## src/rtl/ram_fifo_pkg.sv

```systemverilog
// Shared constants, FSM encoding and debug view for the 2-entry RAM-backed FIFO controller.
// The optional misuse flag is controlled by the RAM_FIFO_CTRL_ERR_EN macro in ram_fifo_ctrl.
package ram_fifo_pkg;

    localparam int DATA_W = 8;
    localparam int DEPTH  = 2;
    localparam int PTR_W  = $clog2(DEPTH);
    localparam int CNT_W  = $clog2(DEPTH + 1);
    localparam int ST_W   = 1;

    localparam logic [ST_W-1:0] ST_IDLE    = 1'b0;
    localparam logic [ST_W-1:0] ST_RD_WAIT = 1'b1;

    // Snapshot of controller state exposed for checkers.
    typedef struct packed {
        logic [ST_W-1:0]  state;
        logic [PTR_W-1:0] wr_ptr;
        logic [PTR_W-1:0] rd_ptr;
        logic [CNT_W-1:0] count;
    } dbg_t;

endpackage

```

## src/rtl/ram_fifo_ptr.sv

```systemverilog
// Pointer and occupancy bookkeeping for the FIFO; full/empty derive from count alone.
module ram_fifo_ptr
    import ram_fifo_pkg::*;
(
    input  logic             clk_i,
    input  logic             rst_i,
    input  logic             push_i,
    input  logic             pop_i,
    output logic [PTR_W-1:0] wr_ptr_o,
    output logic [PTR_W-1:0] rd_ptr_o,
    output logic [CNT_W-1:0] count_o,
    output logic             full_o,
    output logic             empty_o
);

    logic [PTR_W-1:0] wr_ptr_q, wr_ptr_d;
    logic [PTR_W-1:0] rd_ptr_q, rd_ptr_d;
    logic [CNT_W-1:0] count_q, count_d;

    always_comb begin
        wr_ptr_d = push_i ? wr_ptr_q + 1'b1 : wr_ptr_q;
        rd_ptr_d = pop_i  ? rd_ptr_q + 1'b1 : rd_ptr_q;
        count_d  = count_q;
        case ({push_i, pop_i})
            2'b10:   count_d = count_q + 1'b1;
            2'b01:   count_d = count_q - 1'b1;
            default: count_d = count_q;
        endcase
    end

    always_ff @(posedge clk_i or posedge rst_i) begin
        if (rst_i) begin
            wr_ptr_q <= '0;
            rd_ptr_q <= '0;
            count_q  <= '0;
        end else begin
            wr_ptr_q <= wr_ptr_d;
            rd_ptr_q <= rd_ptr_d;
            count_q  <= count_d;
        end
    end

    assign wr_ptr_o = wr_ptr_q;
    assign rd_ptr_o = rd_ptr_q;
    assign count_o  = count_q;
    assign full_o   = (count_q == CNT_W'(DEPTH));
    assign empty_o  = (count_q == '0);

endmodule

```

## src/rtl/ram_fifo_ctrl.sv

```systemverilog
// 2-entry FIFO controller driving an external single-port 2x8 RAM, one RAM access per cycle.
// Define RAM_FIFO_CTRL_ERR_EN to build the sticky push-when-full / pop-when-empty flag.
module ram_fifo_ctrl
    import ram_fifo_pkg::*;
(
    input  logic              clk,
    input  logic              clear,
    input  logic              push,
    input  logic [DATA_W-1:0] push_data,
    output logic              push_ready,
    input  logic              pop,
    output logic              pop_ready,
    output logic [DATA_W-1:0] pop_data,
    output logic              pop_valid,
    output logic [DATA_W-1:0] ram_x,
    output logic              ram_rw,
    output logic [PTR_W-1:0]  ram_addr,
    input  logic [DATA_W-1:0] ram_q,
    output logic              ram_clear,
    output logic              full,
    output logic              empty,
    output logic [CNT_W-1:0]  count,
    output logic              err,
    output dbg_t              dbg_o
);

    // Handshake: a request is accepted in the cycle where req=1 and its ready=1;
    // ready never depends on the same request, and pop wins over push when both are possible.

    logic [ST_W-1:0]   state_q, state_d;
    logic [PTR_W-1:0]  rd_addr_q, rd_addr_d;
    logic [DATA_W-1:0] pop_data_q, pop_data_d;
    logic              pop_valid_q, pop_valid_d;
    logic [PTR_W-1:0]  wr_ptr, rd_ptr;
    logic              push_acc, pop_acc;

    ram_fifo_ptr u_ptr (
        .clk_i    (clk),
        .rst_i    (clear),
        .push_i   (push_acc),
        .pop_i    (pop_acc),
        .wr_ptr_o (wr_ptr),
        .rd_ptr_o (rd_ptr),
        .count_o  (count),
        .full_o   (full),
        .empty_o  (empty)
    );

    always_comb begin
        push_ready = 1'b0;
        pop_ready  = 1'b0;
        if (!clear && state_q == ST_IDLE) begin
            pop_ready  = !empty;
            push_ready = !full && !(pop && !empty);
        end
    end

    assign push_acc = push && push_ready;
    assign pop_acc  = pop && pop_ready;

    always_comb begin
        state_d     = state_q;
        rd_addr_d   = rd_addr_q;
        pop_data_d  = pop_data_q;
        pop_valid_d = 1'b0;
        case (state_q)
            ST_IDLE: begin
                if (pop_acc) begin
                    state_d   = ST_RD_WAIT;
                    rd_addr_d = rd_ptr;
                end
            end
            ST_RD_WAIT: begin
                state_d     = ST_IDLE;
                pop_data_d  = ram_q;
                pop_valid_d = 1'b1;
            end
            default: state_d = ST_IDLE;
        endcase
    end

    // RAM drive is combinational so clear blanks it immediately.
    always_comb begin
        ram_rw   = 1'b0;
        ram_addr = '0;
        ram_x    = '0;
        if (!clear) begin
            if (push_acc) begin
                ram_rw   = 1'b1;
                ram_addr = wr_ptr;
                ram_x    = push_data;
            end else if (pop_acc) begin
                ram_addr = rd_ptr;
            end else if (state_q == ST_RD_WAIT) begin
                ram_addr = rd_addr_q;
            end
        end
    end

    always_ff @(posedge clk or posedge clear) begin
        if (clear) begin
            state_q     <= ST_IDLE;
            rd_addr_q   <= '0;
            pop_data_q  <= '0;
            pop_valid_q <= 1'b0;
        end else begin
            state_q     <= state_d;
            rd_addr_q   <= rd_addr_d;
            pop_data_q  <= pop_data_d;
            pop_valid_q <= pop_valid_d;
        end
    end

`ifdef RAM_FIFO_CTRL_ERR_EN
    logic err_q;

    always_ff @(posedge clk or posedge clear) begin
        if (clear) begin
            err_q <= 1'b0;
        end else if ((push && full) || (pop && empty)) begin
            err_q <= 1'b1;
        end
    end

    assign err = err_q;
`else
    assign err = 1'b0;
`endif

    assign pop_data  = pop_data_q;
    assign pop_valid = pop_valid_q;
    assign ram_clear = clear;
    assign dbg_o     = '{state: state_q, wr_ptr: wr_ptr, rd_ptr: rd_ptr, count: count};

endmodule

```

## config.mk

```make
export PLATFORM = asap7
export DESIGN_NAME = ram_fifo_ctrl
export DESIGN_NICKNAME = d
export VERILOG_FILES = /design/src/rtl/ram_fifo_pkg.sv /design/src/rtl/ram_fifo_ptr.sv /design/src/rtl/ram_fifo_ctrl.sv
export SDC_FILE = /design/constraint.sdc
export NUM_CORES = 1
export LEC_CHECK = 0
export BUFFER_PORTS_ARGS = -buffer_cell BUFx2_ASAP7_75t_R
export CAP_MARGIN = 20
export CORE_ASPECT_RATIO = 1.5
export CORE_MARGIN = 2
export CORE_UTILIZATION = 38
export CORNER = WC
export CTS_CLUSTER_SIZE = 10
export DETAILED_ROUTE_END_ITERATION = 8
export PLACE_DENSITY = 0.74
export SYNTH_ARGS = -nofsm -noshare
export SYNTH_HDL_FRONTEND = slang
export SYNTH_SLANG_ARGS = --single-unit
export TNS_END_PERCENT = 30
```

## constraint.sdc

```tcl
# times in ps, capacitances in fF
create_clock -name clk -period 480 [get_ports clk]
set_input_delay 48 -clock clk [delete_from_list [all_inputs] [get_ports clk]]
set_output_delay 48 -clock clk [all_outputs]
set_load 5 [all_outputs]
```

; ---- Word-level counts from Yosys, hierarchy flattened
; Cells that the tools add are included.
[op_classes]
add_sub_neg = 4
div = 0
order_cmp = 0
bitwise = 1
multipliers = 0
n_eq_ne = 3
reduce_logical = 12
muxes = 14
shift = 0
[ops]
columns = operator, count
row1 = two-way mux 8 bit, 2
row2 = two-way mux 1 bit, 10
row3 = logical AND 1 bit, 5
row4 = equality test 2 bit (second input constant), 2
row5 = zero test 1 bit, 4
row6 = one-hot mux 2 bit (2 select lines), 1
row7 = adder 1 bit (second input constant), 2
row8 = adder 2 x 1 -> 2 bit (second input constant), 1
row9 = equality test 2 x 1 -> 1 bit (second input constant), 1
row10 = zero test 2 bit, 1
row11 = one-hot mux 1 bit (2 select lines), 1
row12 = AND reduction 2 bit, 1
row13 = nonzero test 2 bit, 1
row14 = subtractor 2 x 1 -> 2 bit (second input constant), 1
row15 = inverter 1 bit, 1
[word_totals]
inputBits = 20
latch_bits = 0
elab_cells = 41
ramBits = 0
romBits = 0
ff_bits = 15
memories = 0
output_inout_bits = 32

; ---- Longest topological paths before layout
; Gate-level depths: netlist of the first run.
[depth]
depth_word = 9
depth_mapped = 6
ltp_nobuf = 4

; ---- Hierarchy
; From an unflattened synthesis of the first run, not the netlist that was laid out.
[hier_totals]
cells_unflattened = 98
hier_area_um2 = 12.918
[by_module_without_submodules]
columns = module, area_each_um2, cells_each, seq_area_each_um2, instances
row1 = ram_fifo_ctrl, 9.404, 75, 4.170, 1
row2 = ram_fifo_ptr, 3.514, 23, 1.516, 1

; ---- Least setup slack after synthesis of the first run
; No wires, ideal clock.
[synth_timing]
path_type = reg-to-output
start = reg u_ptr.count_q[0], in the netlist u_ptr.count_o[0]
end = out ram_addr
required_ps = 432.0
arrival_ps = 311.6
setup_slack_ps = 120.4
path_buffers = 1
stages_incl_launch_ff = 6
cell_sequence = DFFASRHQNx1 -> BUFx6f -> NAND2x2 -> AND3x1 -> AO32x1 -> OA21x2
[synth_between]
elab_cells_between_ends = 14
cone_classes = eq/ne: 1 / mux: 5 / reduce/logical: 8
[synth_lines]
columns = item, line_no
row1 = "start, declared", ram_fifo_ptr.sv:18  ; logic [CNT_W-1:0] count_q, count_d;
row2 = "start signal, assigned", ram_fifo_ptr.sv:39  ; count_q <= count_d;
row3 = zero test 2 bit, ram_fifo_ptr.sv:47  ; assign empty_o = (count_q == '0);
row4 = zero test 1 bit, ram_fifo_ctrl.sv:53  ; pop_ready = !empty;
row5 = two-way mux 1 bit, ram_fifo_ctrl.sv:52  ; if (!clear && state_q == ST_IDLE) begin
row6 = via pop_ready, ram_fifo_ctrl.sv:12  ; output logic pop_ready,
row7 = logical AND 1 bit, ram_fifo_ctrl.sv:59  ; assign pop_acc = pop && pop_ready;
row8 = two-way mux 1 bit, ram_fifo_ctrl.sv:92  ; end else if (pop_acc) begin
row9 = two-way mux 1 bit, ram_fifo_ctrl.sv:88  ; if (push_acc) begin
row10 = two-way mux 1 bit, ram_fifo_ctrl.sv:87  ; if (!clear) begin
row11 = "end, declared", ram_fifo_ctrl.sv:17  ; output logic [PTR_W-1:0] ram_addr,
; The timed path passes the listed nets, and every way through them passes these cells.

; ---- Final worst setup path of the first run
[layout_timing]
start = reg state_q
end = out ram_addr
[layout_between]
elab_chain_len = 7
elab_cells_between_ends = 10
cone_classes = mux: 6 / bitwise: 1 / reduce/logical: 3
[layout_rtl]
columns = item, line_no
row1 = "start, declared", ram_fifo_ctrl.sv:30  ; logic [ST_W-1:0] state_q, state_d;
row2 = "start signal, assigned", ram_fifo_ctrl.sv:107  ; state_q <= state_d;
row3 = inverter 1 bit, n/a
row4 = logical AND 1 bit, ram_fifo_ctrl.sv:52
row5 = two-way mux 1 bit, ram_fifo_ctrl.sv:52
row6 = logical AND 1 bit, ram_fifo_ctrl.sv:59
row7 = two-way mux 1 bit, ram_fifo_ctrl.sv:92
row8 = two-way mux 1 bit *, ram_fifo_ctrl.sv:88
row9 = two-way mux 1 bit *, ram_fifo_ctrl.sv:87
; Every way passes the cells marked *; elsewhere a longest branch is shown, timed or not.

==> results of run 1 <==
-- placed cells by master, fill, tap and decap left out --
cell / n
BUFx2: 57
INVx1: 15
DFFASRHQNx1: 15
TIEHIx1: 15
AND3x1: 10
AND2x2: 9
AO21x1: 8
OA21x2: 4
INVx2: 2
XNOR2x2: 2
INVx4: 1
OA211x2: 1
AND2x4: 1
NAND2x2: 1
AND4x1: 1
NAND2x1: 1
OR2x2: 1
AND5x1: 1
AOI21x1: 1
OAI22x1: 1
AO32x1: 1
AO21x2: 1
XNOR2x1: 1
TIELOx1: 1
BUFx6f: 1
-- state kept, by name, summed over array words and instances (netlist names) --
| name | cells |
|---|---|
| u_ptr.wr_ptr_o | 1 |
| state_q | 1 |
| u_ptr.rd_ptr_o | 1 |
| pop_valid | 1 |
| rd_addr_q | 1 |
| u_ptr.count_o | 2 |
| pop_data | 8 |
-- cells by family after synthesis --
| group | count (synthesis) | share of synthesized area (%) |
|---|---|---|
| AOI/OAI and AO/OA | 17 | 13.9 |
| DFF | 15 | 46.3 |
| other | 2 | 0.713 |
| and+or+nand+nor | 25 | 19.1 |
| buffers and inverters | 30 | 15.9 |
| xor gates and xnor gates | 3 | 4.04 |
-- layer usage --
| layer | vias up | wire length (um) | global-route usage, % |
|---|---|---|---|
| M5 | 0 | 15 | 1.48 |
| M6 | 0 | 0 | 0 |
| M4 | 16 | 69 | 4.65 |
| M7 | - | 0 | 0 |
| M2 | 503 | 107 | 7.22 |
| M1 | 381 | - | - |
| M3 | 74 | 142 | 7.63 |
-- path summary, 6_finish.rpt --
kind	endpoint	slack, ps	start	depth (start not counted)
max	ram_addr	26	state_q	4
min	pop_data[1]	10	ram_q[1]	2
max reg2reg	u_ptr.count_o[0]	131	u_ptr.count_o[1]	4
min reg2reg	rd_addr_q	107	rd_addr_q	2
max in group asynchronous	pop_data[5]	374	clear	4
min in group asynchronous	u_ptr.count_o[0]	15	clear	3
-- cell type report --
type	count	area (um^2)	share of cell area, %
clock buffers	4	0.292	1.66
inverters	18	0.860	4.90
multi-input cells	45	4.55	25.9
flip-flops and latches	15	5.69	32.4
well taps	50	1.46	8.31
tie cells	16	0.700	3.99
repair buffers	54	4.01	22.8
-- power groups by stage --
stage                     Sequential [mW]  Combinational (mW)  Clock, mW
after floorplan                    0.0542              0.0955          0
after global placement             0.0577               0.112          0
after detailed placement           0.0582               0.113          0
after CTS                          0.0574               0.114     0.0155
after global routing               0.0553               0.123     0.0163
final                              0.0545               0.117     0.0151
-- what timing repair did --
action,in CTS,in global routing
hold buffers,1,0
setup buffers,0,1
hold endpoints to repair,1,0
endpoints found under the setup margin,0,1
-- through the flow --
stage                     hold WS [ps]  cell area (um^2)  total power [mW]  worst slack, ps
after floorplan                   49.2              12.9             0.150              120
after global placement            60.4              17.0             0.170             86.3
after detailed placement          60.2              17.0             0.172             79.7
after CTS                         9.00              17.4             0.187             3.22
after global routing              5.91              17.6             0.195             14.6
final                             10.1              17.6             0.187             25.7
==> results.sh, run 1 <==
export IMPL_grt_pass1_vias=1018
export IMPL_die_area_um2=94.7
export IMPL_clockBufferDepth=2
export IMPL_gp_routability_congestion=0.568
export IMPL_rows=25
export IMPL_finalSetupViolCount=0
export IMPL_required_ps=432
export IMPL_cap_violations=0
export IMPL_status="finished clean"
export IMPL_hold_viol=0
export IMPL_swShare_pct=45.4
export IMPL_syn_inst=92
export IMPL_leakage_nw=174
export IMPL_yosys_area_top_type="DFFASRHQNx1"
export IMPL_cts_buffers=3
export IMPL_grt_max_degree=16
export IMPL_critPathTopFamily="compound AO/OA/AOI/OAI gates"
export IMPL_dpl_hpwl_um=294
export IMPL_die_y_um=11.0
export IMPL_insertion_delay_ps=62
export IMPL_worst_pin_slew_ps=98.7
export IMPL_drtAntennaViolNets=0
export IMPL_arrival_ps=406
export IMPL_power_switching_mw=0.0848
export IMPL_hold_class="in2reg"
export IMPL_path_max_fanout=12
export IMPL_period_minus_slack_ps=454
export IMPL_vias=974
export IMPL_endpoint_kind="output port"
export IMPL_drive_above_1_share_pct=53.3
export IMPL_drtPass1Iterations=4
export IMPL_ys_ff_latch=15
export IMPL_ctsResizeCount=0
export IMPL_combPwrFrac_pct=62.8
export IMPL_grt_pass1_wl_um=517
export IMPL_grt_util_all_layers_pct=4.23
export IMPL_fin_util_pct=57.3
export IMPL_final_max_slew_viol_count=0
export IMPL_synth_area_per_cell_um2=0.133
export IMPL_post_route_period_util_pct=94.6
export IMPL_routed_via_density=4.82
export IMPL_fin_cells=202
export IMPL_slowest_stage="DFFASRHQNx1"
export IMPL_synth_async_reset_ratio_pct=100
export IMPL_synth_seq_area_share_pct=46.3
export IMPL_critPathKind="reg2out"
export IMPL_tns_ps=0
export IMPL_rsz0062_at_grt="false"
export IMPL_seq_power_share_pct=29.1
export IMPL_ys_top_cells_by_count="15 x DFFASRHQNx1, 15 x INVx1, 10 x AND3x1"
export IMPL_finClkSkew_ps=5.55
export IMPL_grt_overflow=0
export IMPL_clock_sinks=15
export IMPL_portBuffers=50
export IMPL_path_clk_slew_ps=40
export IMPL_placed_cells=196
export IMPL_drt_total_wl_um=334
export IMPL_tritoncts="done"
export IMPL_powerDensity_nw_per_um2=10600
export IMPL_vdd_ir_drop_max_mv=2.79
export IMPL_max_slew_margin_rel_pct=69.2
export IMPL_synthesis_area_um2=12.3
export IMPL_crit_buf_inv=1
export IMPL_startpoint_type="register"
export IMPL_fin_nets=173
export IMPL_path_cells="OA211x2 -> AND3x1 -> OA21x2 -> BUFx2"
export IMPL_diodes=0
export IMPL_die_w_um=8.64
export IMPL_p_int_mw=0.102
export IMPL_yosys_area_top_type_share_pct=46.3
export IMPL_routedWlPerCell_um=1.65
export IMPL_yosys_warnings=1
export IMPL_start_util_pct=40.1
export IMPL_yosys_cell_types_count=25
export IMPL_synthFlopType="DFFASRHQNx1"
export IMPL_drt_iter0_drc=41
export IMPL_cts_max_level=1
export IMPL_slowest_delay_ps=126
export IMPL_yosys_top_cells_area="DFFASRHQNx1 46%, AND3x1 7.1%, AND2x2 6.4%, AO21x1 5.7%, BUFx2 5.3%"
export IMPL_fill_cells=206
export IMPL_pwr_share_clk_pct=8.1
export IMPL_io_pins=52
export IMPL_fmax_mhz=2200
export IMPL_drcViolationCount=0
export IMPL_area_delta_synth_final_pct=43.0
export IMPL_clockRootBuffer="BUFx2"
export IMPL_core_area_um2=30.6
No activity file was read; power rests on OpenSTA's default activity.
==> run 2: changes to the inputs <==
--- a/config.mk
+++ b/config.mk
@@ -7,7 +7,6 @@
 export LEC_CHECK = 0
 export BUFFER_PORTS_ARGS = -buffer_cell BUFx2_ASAP7_75t_R
 export CAP_MARGIN = 20
-export CORE_ASPECT_RATIO = 1.5
 export CORE_MARGIN = 2
 export CORE_UTILIZATION = 38
 export CORNER = WC
==> run 2 against run 1 <==
Against the previous run: clock power about the same; sequential share of layout area is 0.41 points higher; clock skew is 0.78 ps lower; sequential power hardly changed; first-iteration DRC count fell by 66%; combinational power about the same; critical path depth did not move; clock-buffer cell count unchanged; largest power group unchanged; highest routed layer unchanged.
==> results.sh, run 2 (synthesized netlist as in run 1, its figures left out) <==
export IMPL_status="finished clean"
export IMPL_fin_nets=174
export IMPL_drtPass1Iterations=2
export IMPL_clock_sinks=15
export IMPL_fmax_mhz=2210
export IMPL_rsz0062_at_grt="false"
export IMPL_start_util_pct=40.5
export IMPL_gp_routability_congestion=0.503
export IMPL_critPathKind="reg2out"
export IMPL_clockBufferDepth=2
export IMPL_powerDensity_nw_per_um2=10900
export IMPL_cts_max_level=1
export IMPL_fin_cells=193
export IMPL_die_y_um=9.68
export IMPL_die_area_um2=93.8
export IMPL_drive_above_1_share_pct=53.6
export IMPL_tns_ps=0
export IMPL_rows=20
export IMPL_hold_class="in2reg"
export IMPL_layout_common_cells="58 x BUFx2, 15 x INVx1, 15 x DFFASRHQNx1, 15 x TIEHIx1, 10 x AND3x1"
export IMPL_worst_pin_slew_ps=96.7
export IMPL_leakage_nw=175
export IMPL_vdd_ir_drop_max_mv=6.41
export IMPL_area_delta_synth_final_pct=41.2
export IMPL_grt_max_degree=13
export IMPL_drcViolationCount=0
export IMPL_fin_util_pct=57.2
export IMPL_place_area_um2=16.8
export IMPL_required_ps=432
export IMPL_portBuffers=50
export IMPL_mostFrequentLayoutCell="BUFx2"
export IMPL_grt_overflow=0
export IMPL_swShare_pct=45.4
export IMPL_multi_input_area_um2=4.55
export IMPL_p_int_mw=0.103
export IMPL_vias=992
export IMPL_stdcell_area_um2=17.3
export IMPL_grt_pass1_vias=991
export IMPL_post_route_period_util_pct=94.1
export IMPL_drt_iter0_drc=14
export IMPL_path_clk_slew_ps=39
export IMPL_endpoint_kind="output port"
export IMPL_drt_total_wl_um=320
export IMPL_drtAntennaViolNets=0
export IMPL_diodes=0
export IMPL_path_max_fanout=12
export IMPL_postLayoutSetupSlackWorst_ps=28.4
export IMPL_period_minus_slack_ps=452
export IMPL_routed_via_density=5.14
export IMPL_insertion_delay_ps=62
export IMPL_pre_cts_slack_ps=80.6
export IMPL_combPwrFrac_pct=63.0
export IMPL_dpl_hpwl_um=274
export IMPL_routedWlPerCell_um=1.66
export IMPL_grt_util_all_layers_pct=4.33
export IMPL_placed_cells=186
export IMPL_arrival_ps=404
export IMPL_fin_hold_ws_ps=8.03
export IMPL_finClkSkew_ps=4.76
export IMPL_core_area_um2=30.3
export IMPL_grt_pass1_wl_um=498
export IMPL_clockRootBuffer="BUFx2"
export IMPL_fill_cells=178
export IMPL_pwr_share_clk_pct=8.1
export IMPL_hold_viol=0
export IMPL_power_switching_mw=0.0855
export IMPL_startpoint_type="register"
export IMPL_io_pins=52
export IMPL_ctsResizeCount=0
export IMPL_cts_buffers=3
export IMPL_largest_register_ffs=8
export IMPL_seq_power_share_pct=28.9
export IMPL_finalSetupViolCount=0
export IMPL_cap_violations=0
export IMPL_tritoncts="done"
export IMPL_ff_latch_area_um2=5.69
export IMPL_die_w_um=9.68
export IMPL_final_max_slew_viol_count=0
export IMPL_p_total_mw=0.188
export IMPL_r2r_slack_ps=128
export IMPL_max_slew_margin_rel_pct=69.8
-- run 2: cell types whose count changed in the layout (fill, tap and decap cells not counted), sizes merged --
cell,change
BUF,+1
-- run 2: worst max-delay path, cell delays in order, from the launching register on --
cell and delay [ps]:
DFFASRHQNx1 125, OA211x2 102, AND3x1 36, OA21x2 35, BUFx2 42
-- run 2: path summary, 6_finish.rpt --
check	endpoint	start	cells after the start
min in group asynchronous	u_ptr.count_o[0]	clear	3
max in group asynchronous	pop_data[7]	clear	4
worst min register to register	rd_addr_q	rd_addr_q	2
worst max-delay path	ram_addr	state_q	4
worst min-delay path	pop_data[6]	ram_q[6]	2
worst max register to register	u_ptr.count_o[0]	u_ptr.count_o[1]	4
-- run 2: power by group through the flow --
stage	Combinational, mW	Clock (mW)	Sequential (mW)
after floorplan	0.0955	0	0.0542
after global placement	0.113	0	0.0578
after detailed placement	0.113	0	0.0582
after CTS	0.114	0.0154	0.0573
after global routing	0.125	0.0167	0.0551
final	0.119	0.0152	0.0544
-- run 2: cell type report --
type,count,area share [%]
flip-flops and latches,15,32.8
multi-input cells,45,26.2
repair buffers,55,23.5
well taps,40,6.73
inverters,18,4.96
tie cells,16,4.04
clock buffers,4,1.68
-- run 2: per-layer routing --
| metal | global-route usage (%) | vias up | wire length (um) |
|---|---|---|---|
| M3 | 8.50 | 73 | 158 |
| M5 | 2.97 | 0 | 41 |
| M1 | - | 383 | - |
| M2 | 7.37 | 491 | 89 |
| M7 | 0 | - | 0 |
| M4 | 2.49 | 45 | 30 |
| M6 | 0 | 0 | 0 |
-- run 2: what timing repair did --
| action | CTS | global route |
|---|---|---|
| hold endpoints to repair | 6 | 0 |
| hold buffers | 1 | 0 |
| endpoints found under the setup margin | 0 | 1 |
| setup buffers | 0 | 2 |
==> run 3: changes to the inputs <==
--- a/config.mk
+++ b/config.mk
@@ -13,6 +13,7 @@
 export CTS_CLUSTER_SIZE = 10
 export DETAILED_ROUTE_END_ITERATION = 8
 export PLACE_DENSITY = 0.74
+export REMOVE_ABC_BUFFERS = 1
 export SYNTH_ARGS = -nofsm -noshare
 export SYNTH_HDL_FRONTEND = slang
 export SYNTH_SLANG_ARGS = --single-unit
==> run 3 against run 2 <==
Against the previous run: global-route usage shrank 0.15 points; routed wire length rose by 0.63%; combinational power about the same.
==> results.sh, run 3 (synthesized netlist as in run 1, its figures left out) <==
export IMPL_period_minus_slack_ps=455
export IMPL_grt_overflow=0
export IMPL_clock_sinks=15
export IMPL_status="finished clean"
export IMPL_finalSetupViolCount=0
export IMPL_pwr_share_clk_pct=10.8
export IMPL_drtAntennaViolNets=0
export IMPL_routed_via_density=5.10
export IMPL_rsz0062_at_grt="false"
export IMPL_dpl_hpwl_um=279
export IMPL_fmax_mhz=2200
export IMPL_endpoint_kind="output port"
export IMPL_leakage_nw=179
export IMPL_ff_latch_area_um2=5.69
export IMPL_worst_pin_slew_ps=97.6
export IMPL_arrival_ps=407
export IMPL_portBuffers=50
export IMPL_ctsResizeCount=0
export IMPL_fin_nets=174
export IMPL_layout_common_cells="57 x BUFx2, 15 x INVx1, 15 x DFFASRHQNx1, 15 x TIEHIx1, 10 x AND3x1"
export IMPL_mostFrequentLayoutCell="BUFx2"
export IMPL_hold_viol=0
export IMPL_place_area_um2=16.8
export IMPL_top_usage_layer="M2"
export IMPL_cts_max_level=1
export IMPL_fin_hold_ws_ps=6.34
export IMPL_cap_violations=0
export IMPL_die_y_um=9.68
export IMPL_path_cells="OA211x2 -> AND3x1 -> OA21x2 -> BUFx2"
export IMPL_io_pins=52
export IMPL_clockRootBuffer="BUFx2"
export IMPL_startpoint_type="register"
export IMPL_vdd_ir_drop_max_mv=7.11
export IMPL_crit_buf_inv=1
export IMPL_use_m2_pct=7.69
export IMPL_clockBufferDepth=2
export IMPL_m2_length_um=111
export IMPL_tritoncts="done"
export IMPL_grt_util_all_layers_pct=4.18
export IMPL_finClkSkew_ps=6.58
export IMPL_p_total_mw=0.194
export IMPL_slowest_stage="DFFASRHQNx1"
export IMPL_fill_cells=161
export IMPL_drt_total_wl_um=322
export IMPL_drcViolationCount=0
export IMPL_die_area_um2=93.8
export IMPL_post_route_period_util_pct=94.7
export IMPL_diodes=0
export IMPL_r2r_slack_ps=132
export IMPL_drtPass1Iterations=2
export IMPL_m3WireLength_um=117
export IMPL_combPwrFrac_pct=61.2
export IMPL_drt_iter0_drc=30
export IMPL_grt_use_m4_pct=5.51
export IMPL_power_switching_mw=0.0859
export IMPL_final_max_slew_viol_count=0
export IMPL_grt_max_degree=13
export IMPL_path_clk_slew_ps=44
export IMPL_grt_use_m3_pct=6.52
export IMPL_critPathTopFamily="compound AO/OA/AOI/OAI gates"
export IMPL_die_w_um=9.68
export IMPL_slowest_delay_ps=127
export IMPL_stdcell_area_um2=17.5
export IMPL_drive_above_1_share_pct=53.6
export IMPL_fin_cells=193
export IMPL_max_slew_margin_rel_pct=69.5
export IMPL_placed_cells=186
export IMPL_fin_util_pct=57.6
export IMPL_routed_wl_m4_um=77
export IMPL_insertion_delay_ps=63
export IMPL_vias=985
export IMPL_seq_power_share_pct=28.0
export IMPL_core_area_um2=30.3
export IMPL_hold_class="in2reg"
export IMPL_powerDensity_nw_per_um2=11100
export IMPL_swShare_pct=44.3
export IMPL_required_ps=432
export IMPL_postLayoutSetupSlackWorst_ps=25.4
export IMPL_grt_pass1_wl_um=486
export IMPL_area_delta_synth_final_pct=42.3
export IMPL_pre_cts_slack_ps=80.0
export IMPL_cts_buffers=3
export IMPL_multi_input_area_um2=4.55
export IMPL_grt_pass1_vias=952
export IMPL_p_int_mw=0.108
export IMPL_start_util_pct=40.5
export IMPL_gp_routability_congestion=0.568
export IMPL_tns_ps=0
export IMPL_path_max_fanout=12
export IMPL_routedWlPerCell_um=1.67
export IMPL_rows=20
export IMPL_largest_register_ffs=8
export IMPL_critPathKind="reg2out"
[run 3: cell types whose count changed in the layout (fill, tap and decap cells not counted)]
cell,previous run,this run
BUFx10,0,1
BUFx2,58,57
[run 3: power groups by stage]
stage / combinational, mW / sequential [mW] / clock, mW
floorplan: 0.0823 / 0.0575 / 0
global placement: 0.112 / 0.0577 / 0
detailed placement: 0.113 / 0.0583 / 0
CTS: 0.120 / 0.0545 / 0.0211
global route: 0.124 / 0.0553 / 0.0217
finish: 0.119 / 0.0544 / 0.0209
[run 3: layer usage]
layer	part of all wire (%)	up-vias
M1	-	383
M2	34	501
M3	36	85
M4	24	16
M5	4.7	0
M6	0	0
M7	0	-
[run 3: layout make-up]
| cell class | instances | share of cell area (%) |
|---|---|---|
| Inverter | 18 | 4.92 |
| Tie cell | 16 | 4.01 |
| Clock buffer | 4 | 2.42 |
| Tap cell | 40 | 6.68 |
| Timing Repair Buffer | 55 | 23.4 |
| Sequential cell | 15 | 32.6 |
| Multi-Input combinational cell | 45 | 26.0 |
[run 3: path summary, 6_finish.rpt]
check | start | end | cells past startpoint
max | state_q | ram_addr | 4
min | ram_q[2] | pop_data[2] | 2
max reg2reg | state_q | u_ptr.wr_ptr_o | 3
min reg2reg | rd_addr_q | rd_addr_q | 2
max in group asynchronous | clear | pop_data[4] | 4
min in group asynchronous | clear | u_ptr.count_o[1] | 3
[run 3: repair_timing]
action                                  4_1_cts  5_1_grt
setup buffers                                 2        0
hold buffers                                  1        0
endpoints found under the hold margin         6        0
endpoints found under the setup margin        1        0
[run 3: worst register-to-register path: cells and delay by family, from the launching register on]
kind             cells  stage delay (ps)
XOR/XNOR             1               43
flip-flops           1              127
AO/OA/AOI/OAI        1              103
AND/OR/NAND/NOR      1               47
